--- config.mk ---
export PLATFORM = ihp-sg13g2
export DESIGN_NAME = traffic_light_ctrl_flat
export DESIGN_NICKNAME = d
export VERILOG_FILES = /design/src/rtl/traffic_light_ctrl_if.sv /design/src/rtl/traffic_light_ctrl.sv /design/src/flat_wrapper.sv
export SDC_FILE = /design/constraint.sdc
export NUM_CORES = 1
export LEC_CHECK = 0
export BUFFER_PORTS_ARGS = -buffer_cell sg13g2_buf_2
export CAP_MARGIN = 10
export CORE_AREA = 20 20 83 86
export CTS_CLUSTER_SIZE = 4
export DETAILED_ROUTE_END_ITERATION = 7
export DIE_AREA = 0 0 103 106
export PLACE_DENSITY = 0.72
export SETUP_SLACK_MARGIN = 0.02
export SYNTH_ARGS = -nofsm -noshare
export SYNTH_HDL_FRONTEND = slang
export SYNTH_SLANG_ARGS = --single-unit
--- constraint.sdc ---
create_clock -name clk -period 1.9 [get_ports clk]
set_input_delay 0.57 -clock clk [delete_from_list [all_inputs] [get_ports clk]]
set_output_delay 0.57 -clock clk [all_outputs]
set_load 0.02 [all_outputs]
--- src/rtl/traffic_light_ctrl_if.sv ---
// Signal bundle between the traffic light controller and its intersection.
// The controller side uses the master modport; the intersection (sensors,
// lamp drivers) uses the slave modport.
// Optional feature macro: PED_CROSS_EN adds ped_req and walk.
interface traffic_light_ctrl_if #(
   parameter int N_DIR = 4
);
   localparam int DIR_W = ($clog2(N_DIR) > 1) ? $clog2(N_DIR) : 1;

   logic [N_DIR-1:0] req;
   logic [N_DIR-1:0] green;
   logic [N_DIR-1:0] yellow;
   logic [N_DIR-1:0] red;
   logic [DIR_W-1:0] active_dir;
`ifdef PED_CROSS_EN
   logic             ped_req;
   logic             walk;
`endif

   modport master (
      input  req,
`ifdef PED_CROSS_EN
      input  ped_req,
      output walk,
`endif
      output green,
      output yellow,
      output red,
      output active_dir
   );

   modport slave (
      output req,
`ifdef PED_CROSS_EN
      output ped_req,
      input  walk,
`endif
      input  green,
      input  yellow,
      input  red,
      input  active_dir
   );
endinterface

--- src/rtl/traffic_light_ctrl.sv ---
// Round-robin traffic light controller for N_DIR approaches.
// A prescaler produces a one-cycle timing tick every TICK_DIV clocks; the
// phase FSM (ALLRED -> GREEN -> YELLOW -> ALLRED ...) advances only on ticks.
// Green is extended while no other direction is requesting.
// Optional feature macro: PED_CROSS_EN adds a sticky pedestrian request and a
// WALK phase (all red, walk lamp on) served after an all-red clearance.
// All lamp outputs and active_dir are registered.
module traffic_light_ctrl #(
   parameter int N_DIR        = 4,
   parameter int TICK_DIV     = 4,
   parameter int GREEN_TICKS  = 3,
   parameter int YELLOW_TICKS = 2,
   parameter int ALLRED_TICKS = 1,
   parameter int WALK_TICKS   = 2
) (
   input logic                  clk,
   input logic                  rst,
   traffic_light_ctrl_if.master bus
);

   localparam int DIR_W = ($clog2(N_DIR) > 1) ? $clog2(N_DIR) : 1;
   localparam int PRE_W = (TICK_DIV > 1) ? $clog2(TICK_DIV) : 1;

   // Timer only needs to hold the largest duration-1 of any phase.
   localparam int MAX_GY  = (GREEN_TICKS > YELLOW_TICKS) ? GREEN_TICKS : YELLOW_TICKS;
   localparam int MAX_GYA = (MAX_GY > ALLRED_TICKS) ? MAX_GY : ALLRED_TICKS;
   localparam int MAX_T   = (MAX_GYA > WALK_TICKS) ? MAX_GYA : WALK_TICKS;
   localparam int TMR_W   = (MAX_T > 1) ? $clog2(MAX_T) : 1;

   localparam logic [PRE_W-1:0] PRE_LAST    = PRE_W'(TICK_DIV - 1);
   localparam logic [DIR_W-1:0] DIR_RESET   = DIR_W'(N_DIR - 1);
   localparam logic [TMR_W-1:0] GREEN_LOAD  = TMR_W'(GREEN_TICKS - 1);
   localparam logic [TMR_W-1:0] YELLOW_LOAD = TMR_W'(YELLOW_TICKS - 1);
   localparam logic [TMR_W-1:0] ALLRED_LOAD = TMR_W'(ALLRED_TICKS - 1);
`ifdef PED_CROSS_EN
   localparam logic [TMR_W-1:0] WALK_LOAD   = TMR_W'(WALK_TICKS - 1);
`endif

   typedef enum logic [1:0] {
      ST_ALLRED = 2'd0,
      ST_GREEN  = 2'd1,
      ST_YELLOW = 2'd2
`ifdef PED_CROSS_EN
      ,
      ST_WALK   = 2'd3
`endif
   } state_t;

   state_t           state_q, state_d;
   logic [DIR_W-1:0] dir_q, dir_d;
   logic [TMR_W-1:0] timer_q, timer_d;
   logic [PRE_W-1:0] pre_q;
   logic             tick;
   logic             other_req;
   logic [DIR_W-1:0] rr_dir;
   logic [N_DIR-1:0] green_d, yellow_d;
`ifdef PED_CROSS_EN
   logic             ped_latch_q, ped_latch_d;
   logic             walk_d;
`endif

   assign tick = (pre_q == PRE_LAST);

   // Prescaler: free-running 0..TICK_DIV-1, restarting from 0 on reset release.
   // NOTE: sequential state always uses non-blocking assignments so every flop
   // samples the values from before the clock edge, independent of block order.
   always_ff @(posedge clk or negedge rst) begin
      if (!rst) begin
         pre_q <= '0;
      end else if (tick) begin
         pre_q <= '0;
      end else begin
         pre_q <= pre_q + 1'b1;
      end
   end

   // Arbitration helpers: competing demand and the round-robin winner.
   // NOTE: every variable written in an always_comb gets a default first so no
   // path leaves it unassigned, which would otherwise infer a latch.
   always_comb begin
      other_req = 1'b0;
      rr_dir    = DIR_W'((int'(dir_q) + 1) % N_DIR);
      for (int k = 0; k < N_DIR; k++) begin
         if (bus.req[k] && (DIR_W'(k) != dir_q)) begin
            other_req = 1'b1;
         end
      end
      // Search offsets 1..N_DIR from the current owner; first hit wins.
      for (int i = N_DIR; i >= 1; i--) begin
         for (int k = 0; k < N_DIR; k++) begin
            if (bus.req[k] && (k == (int'(dir_q) + i) % N_DIR)) begin
               rr_dir = DIR_W'(k);
            end
         end
      end
   end

   // Phase FSM next-state, owner and timer; nothing moves between ticks.
   always_comb begin
      state_d = state_q;
      dir_d   = dir_q;
      timer_d = timer_q;
`ifdef PED_CROSS_EN
      ped_latch_d = ped_latch_q;
`endif
      if (tick) begin
         case (state_q)
            ST_GREEN: begin
               if (timer_q != '0) begin
                  timer_d = timer_q - 1'b1;
               end else if (other_req) begin
                  state_d = ST_YELLOW;
                  timer_d = YELLOW_LOAD;
               end
               // With no competing demand green is extended, timer stays 0.
            end
            ST_YELLOW: begin
               if (timer_q != '0) begin
                  timer_d = timer_q - 1'b1;
               end else begin
                  state_d = ST_ALLRED;
                  timer_d = ALLRED_LOAD;
               end
            end
`ifdef PED_CROSS_EN
            ST_WALK: begin
               if (timer_q != '0) begin
                  timer_d = timer_q - 1'b1;
               end else begin
                  state_d = ST_ALLRED;
                  timer_d = ALLRED_LOAD;
               end
            end
`endif
            default: begin // ST_ALLRED
               if (timer_q != '0) begin
                  timer_d = timer_q - 1'b1;
`ifdef PED_CROSS_EN
               end else if (ped_latch_q) begin
                  state_d     = ST_WALK;
                  timer_d     = WALK_LOAD;
                  ped_latch_d = 1'b0;
`endif
               end else begin
                  state_d = ST_GREEN;
                  timer_d = GREEN_LOAD;
                  dir_d   = rr_dir;
               end
            end
         endcase
      end
`ifdef PED_CROSS_EN
      // A request arriving on the WALK entry edge must not be lost.
      if (bus.ped_req) begin
         ped_latch_d = 1'b1;
      end
`endif
   end

   // Lamp decode from the next state so lamps change on the same edge as it.
   always_comb begin
      green_d  = '0;
      yellow_d = '0;
      for (int k = 0; k < N_DIR; k++) begin
         if (DIR_W'(k) == dir_d) begin
            green_d[k]  = (state_d == ST_GREEN);
            yellow_d[k] = (state_d == ST_YELLOW);
         end
      end
`ifdef PED_CROSS_EN
      walk_d = (state_d == ST_WALK);
`endif
   end

   // State, owner and timer registers; reset aborts any phase to all-red.
   always_ff @(posedge clk or negedge rst) begin
      if (!rst) begin
         state_q <= ST_ALLRED;
         dir_q   <= DIR_RESET;
         timer_q <= ALLRED_LOAD;
      end else begin
         state_q <= state_d;
         dir_q   <= dir_d;
         timer_q <= timer_d;
      end
   end

   // Registered lamp outputs; red is always the complement of green|yellow.
   always_ff @(posedge clk or negedge rst) begin
      if (!rst) begin
         bus.green  <= '0;
         bus.yellow <= '0;
         bus.red    <= '1;
      end else begin
         bus.green  <= green_d;
         bus.yellow <= yellow_d;
         bus.red    <= ~(green_d | yellow_d);
      end
   end

   assign bus.active_dir = dir_q;

`ifdef PED_CROSS_EN
   // Sticky pedestrian request and the walk lamp.
   always_ff @(posedge clk or negedge rst) begin
      if (!rst) begin
         ped_latch_q <= 1'b0;
         bus.walk    <= 1'b0;
      end else begin
         ped_latch_q <= ped_latch_d;
         bus.walk    <= walk_d;
      end
   end
`endif

endmodule
--- src/flat_wrapper.sv ---
// flat-port wrapper written by rule: the top's interface ports become plain ports
module traffic_light_ctrl_flat 
#(
   parameter int N_DIR        = 4,
   parameter int TICK_DIV     = 4,
   parameter int GREEN_TICKS  = 3,
   parameter int YELLOW_TICKS = 2,
   parameter int ALLRED_TICKS = 1,
   parameter int WALK_TICKS   = 2
)
  (clk, rst, bus_req, bus_green, bus_yellow, bus_red, bus_active_dir);
  traffic_light_ctrl_if #(.N_DIR(N_DIR)) bus_i ();
  input logic clk;
  input logic rst;
  input wire logic [$bits(bus_i.req)-1:0] bus_req;
  output wire logic [$bits(bus_i.green)-1:0] bus_green;
  output wire logic [$bits(bus_i.yellow)-1:0] bus_yellow;
  output wire logic [$bits(bus_i.red)-1:0] bus_red;
  output wire logic [$bits(bus_i.active_dir)-1:0] bus_active_dir;
  assign bus_i.req = bus_req;
  assign bus_green = bus_i.green;
  assign bus_yellow = bus_i.yellow;
  assign bus_red = bus_i.red;
  assign bus_active_dir = bus_i.active_dir;
  traffic_light_ctrl #(.N_DIR(N_DIR), .TICK_DIV(TICK_DIV), .GREEN_TICKS(GREEN_TICKS), .YELLOW_TICKS(YELLOW_TICKS), .ALLRED_TICKS(ALLRED_TICKS), .WALK_TICKS(WALK_TICKS)) u_core (.clk(clk), .rst(rst), .bus(bus_i));
endmodule
==> results of run 1 <==
## per-stage QoR
step	power [mW]	cells	hold WS, ns	area, um^2
detailed placement	1.26	127	0.276	2020
finish	1.38	132	0.291	2070
floorplan	1.15	108	0.258	1900
global placement	1.25	127	0.266	2020
CTS	1.39	132	0.293	2070
global route	1.45	132	0.323	2070
## layout make-up
type / count / area share, %
sequential: 20 / 47.4
timing repair buffer: 23 / 9.75
inverter: 12 / 3.16
multi-input combinational: 72 / 37.5
clock buffer: 5 / 2.19
## registers in the layout, indices dropped and copies added, names as in the netlist
register and flops:
u_core.bus.active_dir 2, u_core.bus.green 4, u_core.bus.red 4, u_core.bus.yellow 4, u_core.pre_q 2, u_core.state_q 2, u_core.timer_q 2
## worst register-to-register path, delay by kind of cell (launching register included)
kind / cells / stage delay [ns]
and+or+nand+nor: 3 / 0.58
muxes: 1 / 0.24
DFF: 1 / 0.22
AOI/OAI and AO/OA: 1 / 0.14
## placed cells by master (no fill, tap or decap), drive strengths merged
| master | instances |
|---|---|
| a21o | 2 |
| a21oi | 10 |
| a221oi | 2 |
| a22oi | 3 |
| and2 | 3 |
| and3 | 1 |
| buf | 28 |
| dfrbpq | 20 |
| inv | 12 |
| mux2 | 3 |
| nand2 | 5 |
| nand2b | 2 |
| nand3b | 2 |
| nor2 | 11 |
| nor2b | 2 |
| nor3 | 8 |
| nor4 | 3 |
| o21ai | 5 |
| or2 | 3 |
| or3 | 2 |
| or4 | 2 |
| xnor2 | 1 |
| xor2 | 2 |
## cell families (layout without fill, tap and decap cells)
logic type | Yosys count | after routing | share of synthesized area (%)
DFF | 20 | 20 | 51.7
AOI/OAI and AO/OA | 22 | 22 | 12.3
and+or+nand+nor | 44 | 44 | 23.3
xor gates and xnor gates | 3 | 3 | 2.30
buffers and inverters | 16 | 40 | 7.46
muxes | 3 | 3 | 2.97
## where the power goes
part,switching (mW),internal [mW],total [mW]
clock,0.0798,0.0522,0.132
sequential,0.0494,0.746,0.795
combinational,0.270,0.177,0.448
total,0.400,0.976,1.38
## worst min path at each step
| stage | from | endpoint |
|---|---|---|
| floorplan | u_core.pre_q[0] | u_core.pre_q[0] |
| finish | u_core.pre_q[0] | u_core.pre_q[1] |
| global route | u_core.pre_q[0] | u_core.pre_q[0] |
| detailed placement | u_core.pre_q[0] | u_core.pre_q[1] |
| global placement | u_core.pre_q[0] | u_core.pre_q[1] |
| CTS | u_core.pre_q[0] | u_core.pre_q[1] |
## routing by layer
metal,track usage [%],vias up,routed length (um)
Metal1,-,434,-
Metal5,0,-,0
Metal4,0,0,75
Metal3,5.96,11,1290
Metal2,10.5,353,1480
==> impl_results.md, run 1 <==
* Sequential element share of the synthesized area at 51.7%
* Hold Crit Depth at 1
* Fin util at roughly 55%
* Die Span Y at roughly 110 um
* Post-CTS setup buffer count at 0
* Syn Area/Cell at 17.6 um^2
* CTS tree: built
* Clock transition at the registers of the reported paths at around 0.060 ns
* Fillcell total at between 200 and 250
* Vias at 798
* Detail Route Antenna Nets at 0
* Outcome: finished, final reports clean
* Die span in x at just over 100 um
* Cell Pwr Density at 666 nW/um^2
* Clock Tree Root: buf_2
* Fin worst setup slack at between 0.5 and 0.6 ns
* Yosys warns at 1
* Ys flop type: dfrbpq_1
* Max_slew headroom at about nine tenths
* Final nets at 140
* CTS Sinks at 20
* Final hold vios at 0
* Max-fanout violation count at 0
* Setup crit start kind: flip-flop
* VDD IR max at 0.00183 V
* CTS-repair resized insts at 0
* Storage cell area at just under 1000 um^2
* Setup_tns at 0 ns
* Vias in the first global route at slightly above 800
* Initial DRT Pass Iterations at 4
* Synth unique cells at 30
* # setup viols final at 0
* Layout cell share with drive strength beyond 1 at between 20% and 30%
* Maxcap violations at 0
* Largest net degree at the start of global routing at 9
* Well Taps at 0
* Initial antenna violation count at 0
* Area of the multi-input gates at ~770 um^2
* Post-Synthesis Cell Area at between 1500 and 2000 um^2
* Cts bufs inserted at 5
* Tmin final at approximately 1.3 ns
* Ordered cell list for the critical path: buf_1 > inv_1 > buf_2
* CTS Hold Bufs at 0
* Global-route wire length before repair at about 4700 um
* Crit path max-delay family: buffers and inverters
* Core footprint at approximately 3800 um^2
* Slowest CP cell: dfrbpq_1
* Post-synth top area share at around 52%
* Sum of buffers and inverters on the critical path at 3
* WP data arrival at 0.78 ns
* GP Congestion at roughly 0.52
* Leak pwr at between 100 and 150 nW
* Most frequent cell after synthesis: dfrbpq_1
* Layout Skew at approximately 0.0086 ns
* Critical path endpoint: bus_active_dir[0]
* Starting density of the core at 50.2%
* Residual DRC at 0
* DIE AREA at 10900 um^2
* Worst skew pair latency at around 0.19 ns
* GR Overflow Total at 0
* Post-Synthesis Net Count at around 110
* HPWL after DPL at between 2000 and 2500 um
* Reg2reg path depth at 5
* CP endpoint kind: primary output
* H-tree depth at 2
* Most area-consuming cells after synthesis: dfrbpq_1, nor2_1, a21oi_1
* Vias per cell at 6.05
* Routed WL at ~2800 um
* Final period util at 71.0%
* Reg-to-Reg Start: u_core.pre_q[1]
* RSZ-0062 raised after global routing: false
* Layout area overhead at 9.00%
* CP peak stage delay at ~0.19 ns
* Worst Setup SP: u_core.bus.active_dir[0]
* Place WS at approximately 0.38 ns
* # rows at 16
* Io pins at 20
* Synth Register Bits at 20
* Critical path type: reg -> out
* Iteration-0 DRC count of the detailed router at 46
* Worst-Margin Slew at ~0.27 ns
* Clk buf depth at 2
* Crit-path max FO at 8
* Highest clock rate at ~740 MHz
* Leading area contributor after synthesis: dfrbpq_1
* Critical path depth at 3
* WL/cell at 21.5 um
* All-Layer GR Usage at slightly below 4%
* Top cells by count, synth: dfrbpq_1, inv_1, nor2_1
* Diodes inserted at 0
* R2R Path End: u_core.bus.yellow[3]
* Worst path required time at ~1.3 ns
* Setup slack, reg-to-reg at a little over 0.6 ns
* Port bufs at 19
* Type of the most critical hold path: reg -> reg
* Final Max Tran Viols at 0
* Cells after synthesis at between 100 and 150
No activity file was read; power rests on OpenSTA's default activity.
==> inputs of run 2 (changes only) <==
- ABC_AREA: unset -> 1
- PLACE_DENSITY: 0.72 -> 0.68
- clock period: 1.9 -> 1.4 ns (I/O delays scaled with it)
==> run 2 against run 1 <==
Wire length down 7.9%. Combinational power rose by 25%. Synthesized cell count unchanged. Setup slack lost 0.29 ns. Via count fell by 12%. Worst hold slack lost 0.0028 ns. Cell area shrank 3.4%. Clock-buffer cell count is the same. Critical path type is now reg -> reg. Largest power group unchanged.
==> impl_results.md, run 2 <==
* Global-route wire length before repair at 4450 um
* Final hold vios at 0
* Reg-to-Reg Start: u_core.bus.active_dir[1]
* CTS Sinks at 20
* Vias in the first global route at approximately 740
* Synth Register Bits at 20
* Post-CTS setup buffer count at 0
* Clock Tree Root: buf_2
* Leading area contributor after synthesis: dfrbpq_1
* Most frequent cell after synthesis: dfrbpq_1
* Well Taps at 0
* WP data arrival at 1.20 ns
* CTS Hold Bufs at 0
* Vias per cell at around 5.2
* RSZ-0062 raised after global routing: false
* Worst path required time at between 1 and 1.5 ns
* VDD IR max at 0.00525 V
* Reg2reg path depth at 8
* Ys flop type: dfrbpq_1
* Cells after synthesis at around 110
* CTS-repair resized insts at 0
* Maxcap violations at 0
* Overall power at ~1.8 mW
* Iteration-0 DRC count of the detailed router at 30
* Diodes inserted at 0
* Max_slew headroom at 92.1%
* Residual DRC at 0
* Yosys warns at 1
* Setup_tns at 0 ns
* Outcome: finished, final reports clean
* Hold Crit Depth at 1
* Io pins at 20
* Initial antenna violation count at 0
* Tmin final at 1.14 ns
* Cell Pwr Density at 916 nW/um^2
* Worst Setup SP: u_core.bus.active_dir[1]
* R2R Path End: u_core.bus.red[2]
* # setup viols final at 0
* Final period util at approximately four fifths
* Fin util at between 50% and 60%
* Initial DRT Pass Iterations at 4
* DIE AREA at 10900 um^2
* Max-fanout violation count at 0
* Layout Skew at 0.00541 ns
* Final Cell Area at 2000 um^2
* Fillcell total at 243
* HPWL after DPL at ~2100 um
* Sequential element share of the synthesized area at a little under three fifths
* Core footprint at 3770 um^2
* Highest clock rate at around 880 MHz
* Worst skew pair latency at roughly 0.19 ns
* Post-Synthesis Cell Area at 1760 um^2
* Starting density of the core at 46.5%
* CP endpoint kind: flip-flop
* Vias at between 700 and 800
* Setup slack, reg-to-reg at between 0.2 and 0.3 ns
* Die span in x at between 100 and 150 um
* Die Span Y at roughly 110 um
* Port bufs at 19
* Layout area overhead at 13.6%
* Routed WL at about 2600 um
* Critical path endpoint: u_core.bus.red[2]
* Crit-path max FO at 7
* Worst-Margin Slew at 0.198 ns
* Type of the most critical hold path: reg -> reg
* Cts bufs inserted at 5
* Syn Area/Cell at roughly 16 um^2
* GR Overflow Total at 0
* Setup crit start kind: flip-flop
* Synth unique cells at 21
* # rows at 16
* Clock transition at the registers of the reported paths at approximately 0.06 ns
* Critical path type: reg -> reg
* Detail Route Antenna Nets at 0
* Largest net degree at the start of global routing at 9
* Most frequent cells in the layout: buf_2, dfrbpq_1, nand2_1
* H-tree depth at 2
* GP Congestion at around 0.48
* Final Max Tran Viols at 0
* DP Area at between 1500 and 2000 um^2
* Leak pwr at 115 nW
* Most common cell after layout, fill and taps aside: buf_2
* Layout cell share with drive strength beyond 1 at between 30% and 40%
* CTS tree: built
* Post-Synthesis Net Count at 114
* Most area-consuming cells after synthesis: dfrbpq_1, nand2_2, nand2_1
* Top cells by count, synth: dfrbpq_1, nand2_1, inv_1, nand2_2
* Tightest hold margin at roughly 0.29 ns
* All-Layer GR Usage at 3.87%
* WL/cell at just under 20 um
* Top Registers: u_core.bus.green x4, u_core.bus.red x4, u_core.bus.yellow x4
* Clk buf depth at 2
* Post-synth top area share at between 50 and 60%
* Final nets at 143
==> run 2: area by class of cell <==
class                           count  area (um^2)  area share (%)
Sequential cell                    20          980            49.1
Multi-Input combinational cell     72          677            33.9
Clock buffer                        5         45.4            2.27
Timing Repair Buffer               22          194            9.73
Inverter                           16         99.8            5.00
==> run 2: kinds of logic after synthesis <==
family	synth area share (%)
compound gates	7.23
simple gates	28.8
buf+inv	5.68
flops	55.8
xor+xnor	2.48
==> run 2: routing by layer <==
layer   routed length (um)  vias up  GRT usage, %
Metal2                1610      293          10.9
Metal4                  39        0             0
Metal5                   0        -             0
Metal3                 971        8          5.46
Metal1                   -      405             -
==> run 2: worst min-delay path by stage <==
stage | from | to | slack (ns)
3_5_place_dp | u_core.pre_q[0] | u_core.pre_q[0] | 0.28
4_1_cts | u_core.pre_q[0] | u_core.pre_q[0] | 0.29
2_1_floorplan | u_core.pre_q[0] | u_core.pre_q[0] | 0.26
3_3_place_gp | u_core.pre_q[0] | u_core.pre_q[0] | 0.27
6_report | u_core.pre_q[1] | u_core.pre_q[1] | 0.29
5_1_grt | u_core.pre_q[1] | u_core.pre_q[1] | 0.30
==> run 2: power breakdown <==
part	total, mW	internal (mW)	switching [mW]
clock	0.180	0.0708	0.109
combinational	0.562	0.204	0.358
sequential	1.09	1.01	0.0781
==> run 2: worst max-delay path: stages, from the launching register on <==
cell and delay [ns]:
dfrbpq_1 0.28, nand2_1 0.12, a21oi_1 0.10, nand2_1 0.07
nand2_1 0.04, nand2_1 0.08, a21oi_1 0.14, nand2_2 0.09
a21oi_1 0.07
==> run 2: through the flow <==
| step | instances | worst slack (ns) |
|---|---|---|
| after floorplan | 108 | 0.309 |
| after CTS | 135 | 0.259 |
| final | 135 | 0.263 |
| after detailed placement | 130 | 0.165 |
| after global routing | 135 | 0.157 |
| after global placement | 130 | 0.160 |
==> inputs of run 3 (changes only) <==
- clock period: 1.4 -> 1.1 ns (I/O delays scaled with it)
==> run 3 against run 2 <==
The flow now finishes with violations (negative setup slack). Global-route usage is essentially flat. Final cell count grew 16%. Highest routed layer unchanged. Sequential cell count is the same. Critical path depth grew 3. Clock-buffer cell count is the same. Total power grew 40%. Sequential power grew 28%. Clock power grew 21%. Combinational power grew 66%. Worst hold slack lost 0.021 ns. Via count grew 16%.
==> impl_results.md, run 3 (synthesized netlist as in run 2, its figures left out) <==
* Tmin final at about 1.1 ns
* Io pins at 20
* DP Cell Count at 135
* Clock transition at the registers of the reported paths at ~0.05 ns
* H-tree depth at 2
* Failing checks: negative setup slack
* Final hold vios at 0
* Fin worst setup slack at -0.00158 ns
* Die span in x at ~100 um
* Outcome: complete, but fails checks
* Max-fanout violation count at 0
* Maxcap violations at 0
* HPWL after DPL at ~2100 um
* RSZ-0062 raised after global routing: true
* Slowest CP cell: dfrbpq_2
* Die Span Y at 106 um
* Well Taps at 0
* Worst-Margin Slew at approximately 0.22 ns
* Setup crit start kind: flip-flop
* CTS Sinks at 20
* Cell Pwr Density at about 1100 nW/um^2
* Fin cells at about 160
* Crit-path max FO at 7
* Final Cell Area at about 2200 um^2
* Starting density of the core at between 40% and 50%
* Layout Skew at 0.00233 ns
* CTS Hold Bufs at 0
* Detail Route Antenna Nets at 0
* Layout cell share with drive strength beyond 1 at 46.2%
* Metal2 wire length at around 2000 um
* Highest routing layer actually used: Metal4
* CP peak stage delay at roughly 0.24 ns
* Top Registers: u_core.bus.green x4, u_core.bus.red x4, u_core.bus.yellow x4
* Global-route wire length before repair at between 4000 and 5000 um
* Vias per cell at ~5.2
* Diodes inserted at 0
* Core footprint at 3770 um^2
* Most frequent cells in the layout: buf_2, buf_1, nand2_2
* # setup viols final at 1
* Final period util at 100%
* Leak pwr at 105 nW
* CTS tree: built
* Type of the most critical hold path: reg -> reg
* CP endpoint kind: flip-flop
* Residual DRC at 0
* GR Overflow Total at 0
* WL Metal4 at ~94 um
* DIE AREA at around 11000 um^2
* Vias at between 800 and 900
* Critical path type: reg -> reg
* Fin util at about 60%
* VDD IR max at ~0.0087 V
* Initial DRT Pass Iterations at 4
* Clock Tree Root: buf_2
* Ordered cell list for the critical path: buf_1 > xnor2_1 > nand2_1 > nand2_1 > nand2_1 > nand2_2 > buf_1 > nand2_2 > nand2_2 > nand2_2 > a21oi_2
* Routed wl Metal3 at a little under 1000 um
* WP data arrival at 1.15 ns
* Worst path required time at approximately 1.2 ns
* WL/cell at approximately 20 um
* # rows at 16
* Vias in the first global route at 773
* Largest net degree at the start of global routing at 9
* Most common cell on crit path: nand2_2
* Routed WL at between 3000 and 4000 um
* GP Congestion at roughly 0.5
* Max_slew headroom at between 90% and 100%
* Clk buf depth at 2
* All-Layer GR Usage at under 10%
* Final Max Tran Viols at 0
* Cts bufs inserted at 5
* Worst skew pair latency at between 0.15 and 0.2 ns
* Tightest hold margin at approximately 0.27 ns
* DP Area at about 2000 um^2
* Layout area overhead at 27.6%
* Initial antenna violation count at 0
* Port bufs at 19
* Iteration-0 DRC count of the detailed router at 38
* Most common cell after layout, fill and taps aside: buf_2
* Final nets at ~160
* Highest clock rate at 908 MHz
run 3: changes by cell type in the layout (fill, tap and decap cells not counted), sizes merged:
| cell | previous run | this run |
|---|---|---|
| buf | 27 | 48 |
run 3: power breakdown:
part | switching, mW | total (mW) | internal, mW
sequential | 0.100 | 1.40 | 1.30
combinational | 0.557 | 0.934 | 0.376
clock | 0.128 | 0.218 | 0.0900
run 3: metal layers:
metal	global-route usage, %	up-vias
Metal3	5.00	14
Metal5	0	-
Metal1	-	447
Metal4	0	0
Metal2	11.3	356
run 3: path summary, 6_finish.rpt:
path,from,to,slack (ns),cells after the start
min in group asynchronous,rst,u_core.bus.green[3],0.37,1
worst min register to register,u_core.pre_q[0],u_core.pre_q[0],0.27,1
worst min-delay path,u_core.pre_q[0],u_core.pre_q[0],0.27,1
worst max register to register,u_core.bus.active_dir[1],u_core.bus.red[0],-0.002,11
max in group asynchronous,rst,u_core.bus.green[0],0.53,2
worst max-delay path,u_core.bus.active_dir[1],u_core.bus.red[0],-0.002,11
run 3: timing repair:
action	in CTS	in global routing
endpoints found under the setup margin	6	15
resized for setup	2	20
pin swaps	0	8
setup buffers	3	13
run 3: area by class of cell:
type,instances,area (um^2)
clock buffers,5,45.4
inverters,16,103
flip-flops and latches,20,991
repair buffers,43,368
multi-input cells,72,733
fillers,222,1530
run 3: critical path: cells and delay by family (launching register included):
kind | cells | cell delay (ns)
buffers and inverters | 2 | 0.18
and+or+nand+nor | 7 | 0.39
xor gates and xnor gates | 1 | 0.09
DFF | 1 | 0.24
AOI/OAI and AO/OA | 1 | 0.07
run 3: per-stage QoR:
step / TNS (ns) / total power [mW] / setup WS, ns
2_1_floorplan: 0 / 1.89 / 0.0993
3_3_place_gp: -0.259 / 2.12 / -0.0559
3_5_place_dp: -0.289 / 2.14 / -0.0637
4_1_cts: 0 / 2.36 / 0.0231
5_1_grt: -0.512 / 2.71 / -0.0745
6_report: -0.00158 / 2.55 / -0.00158
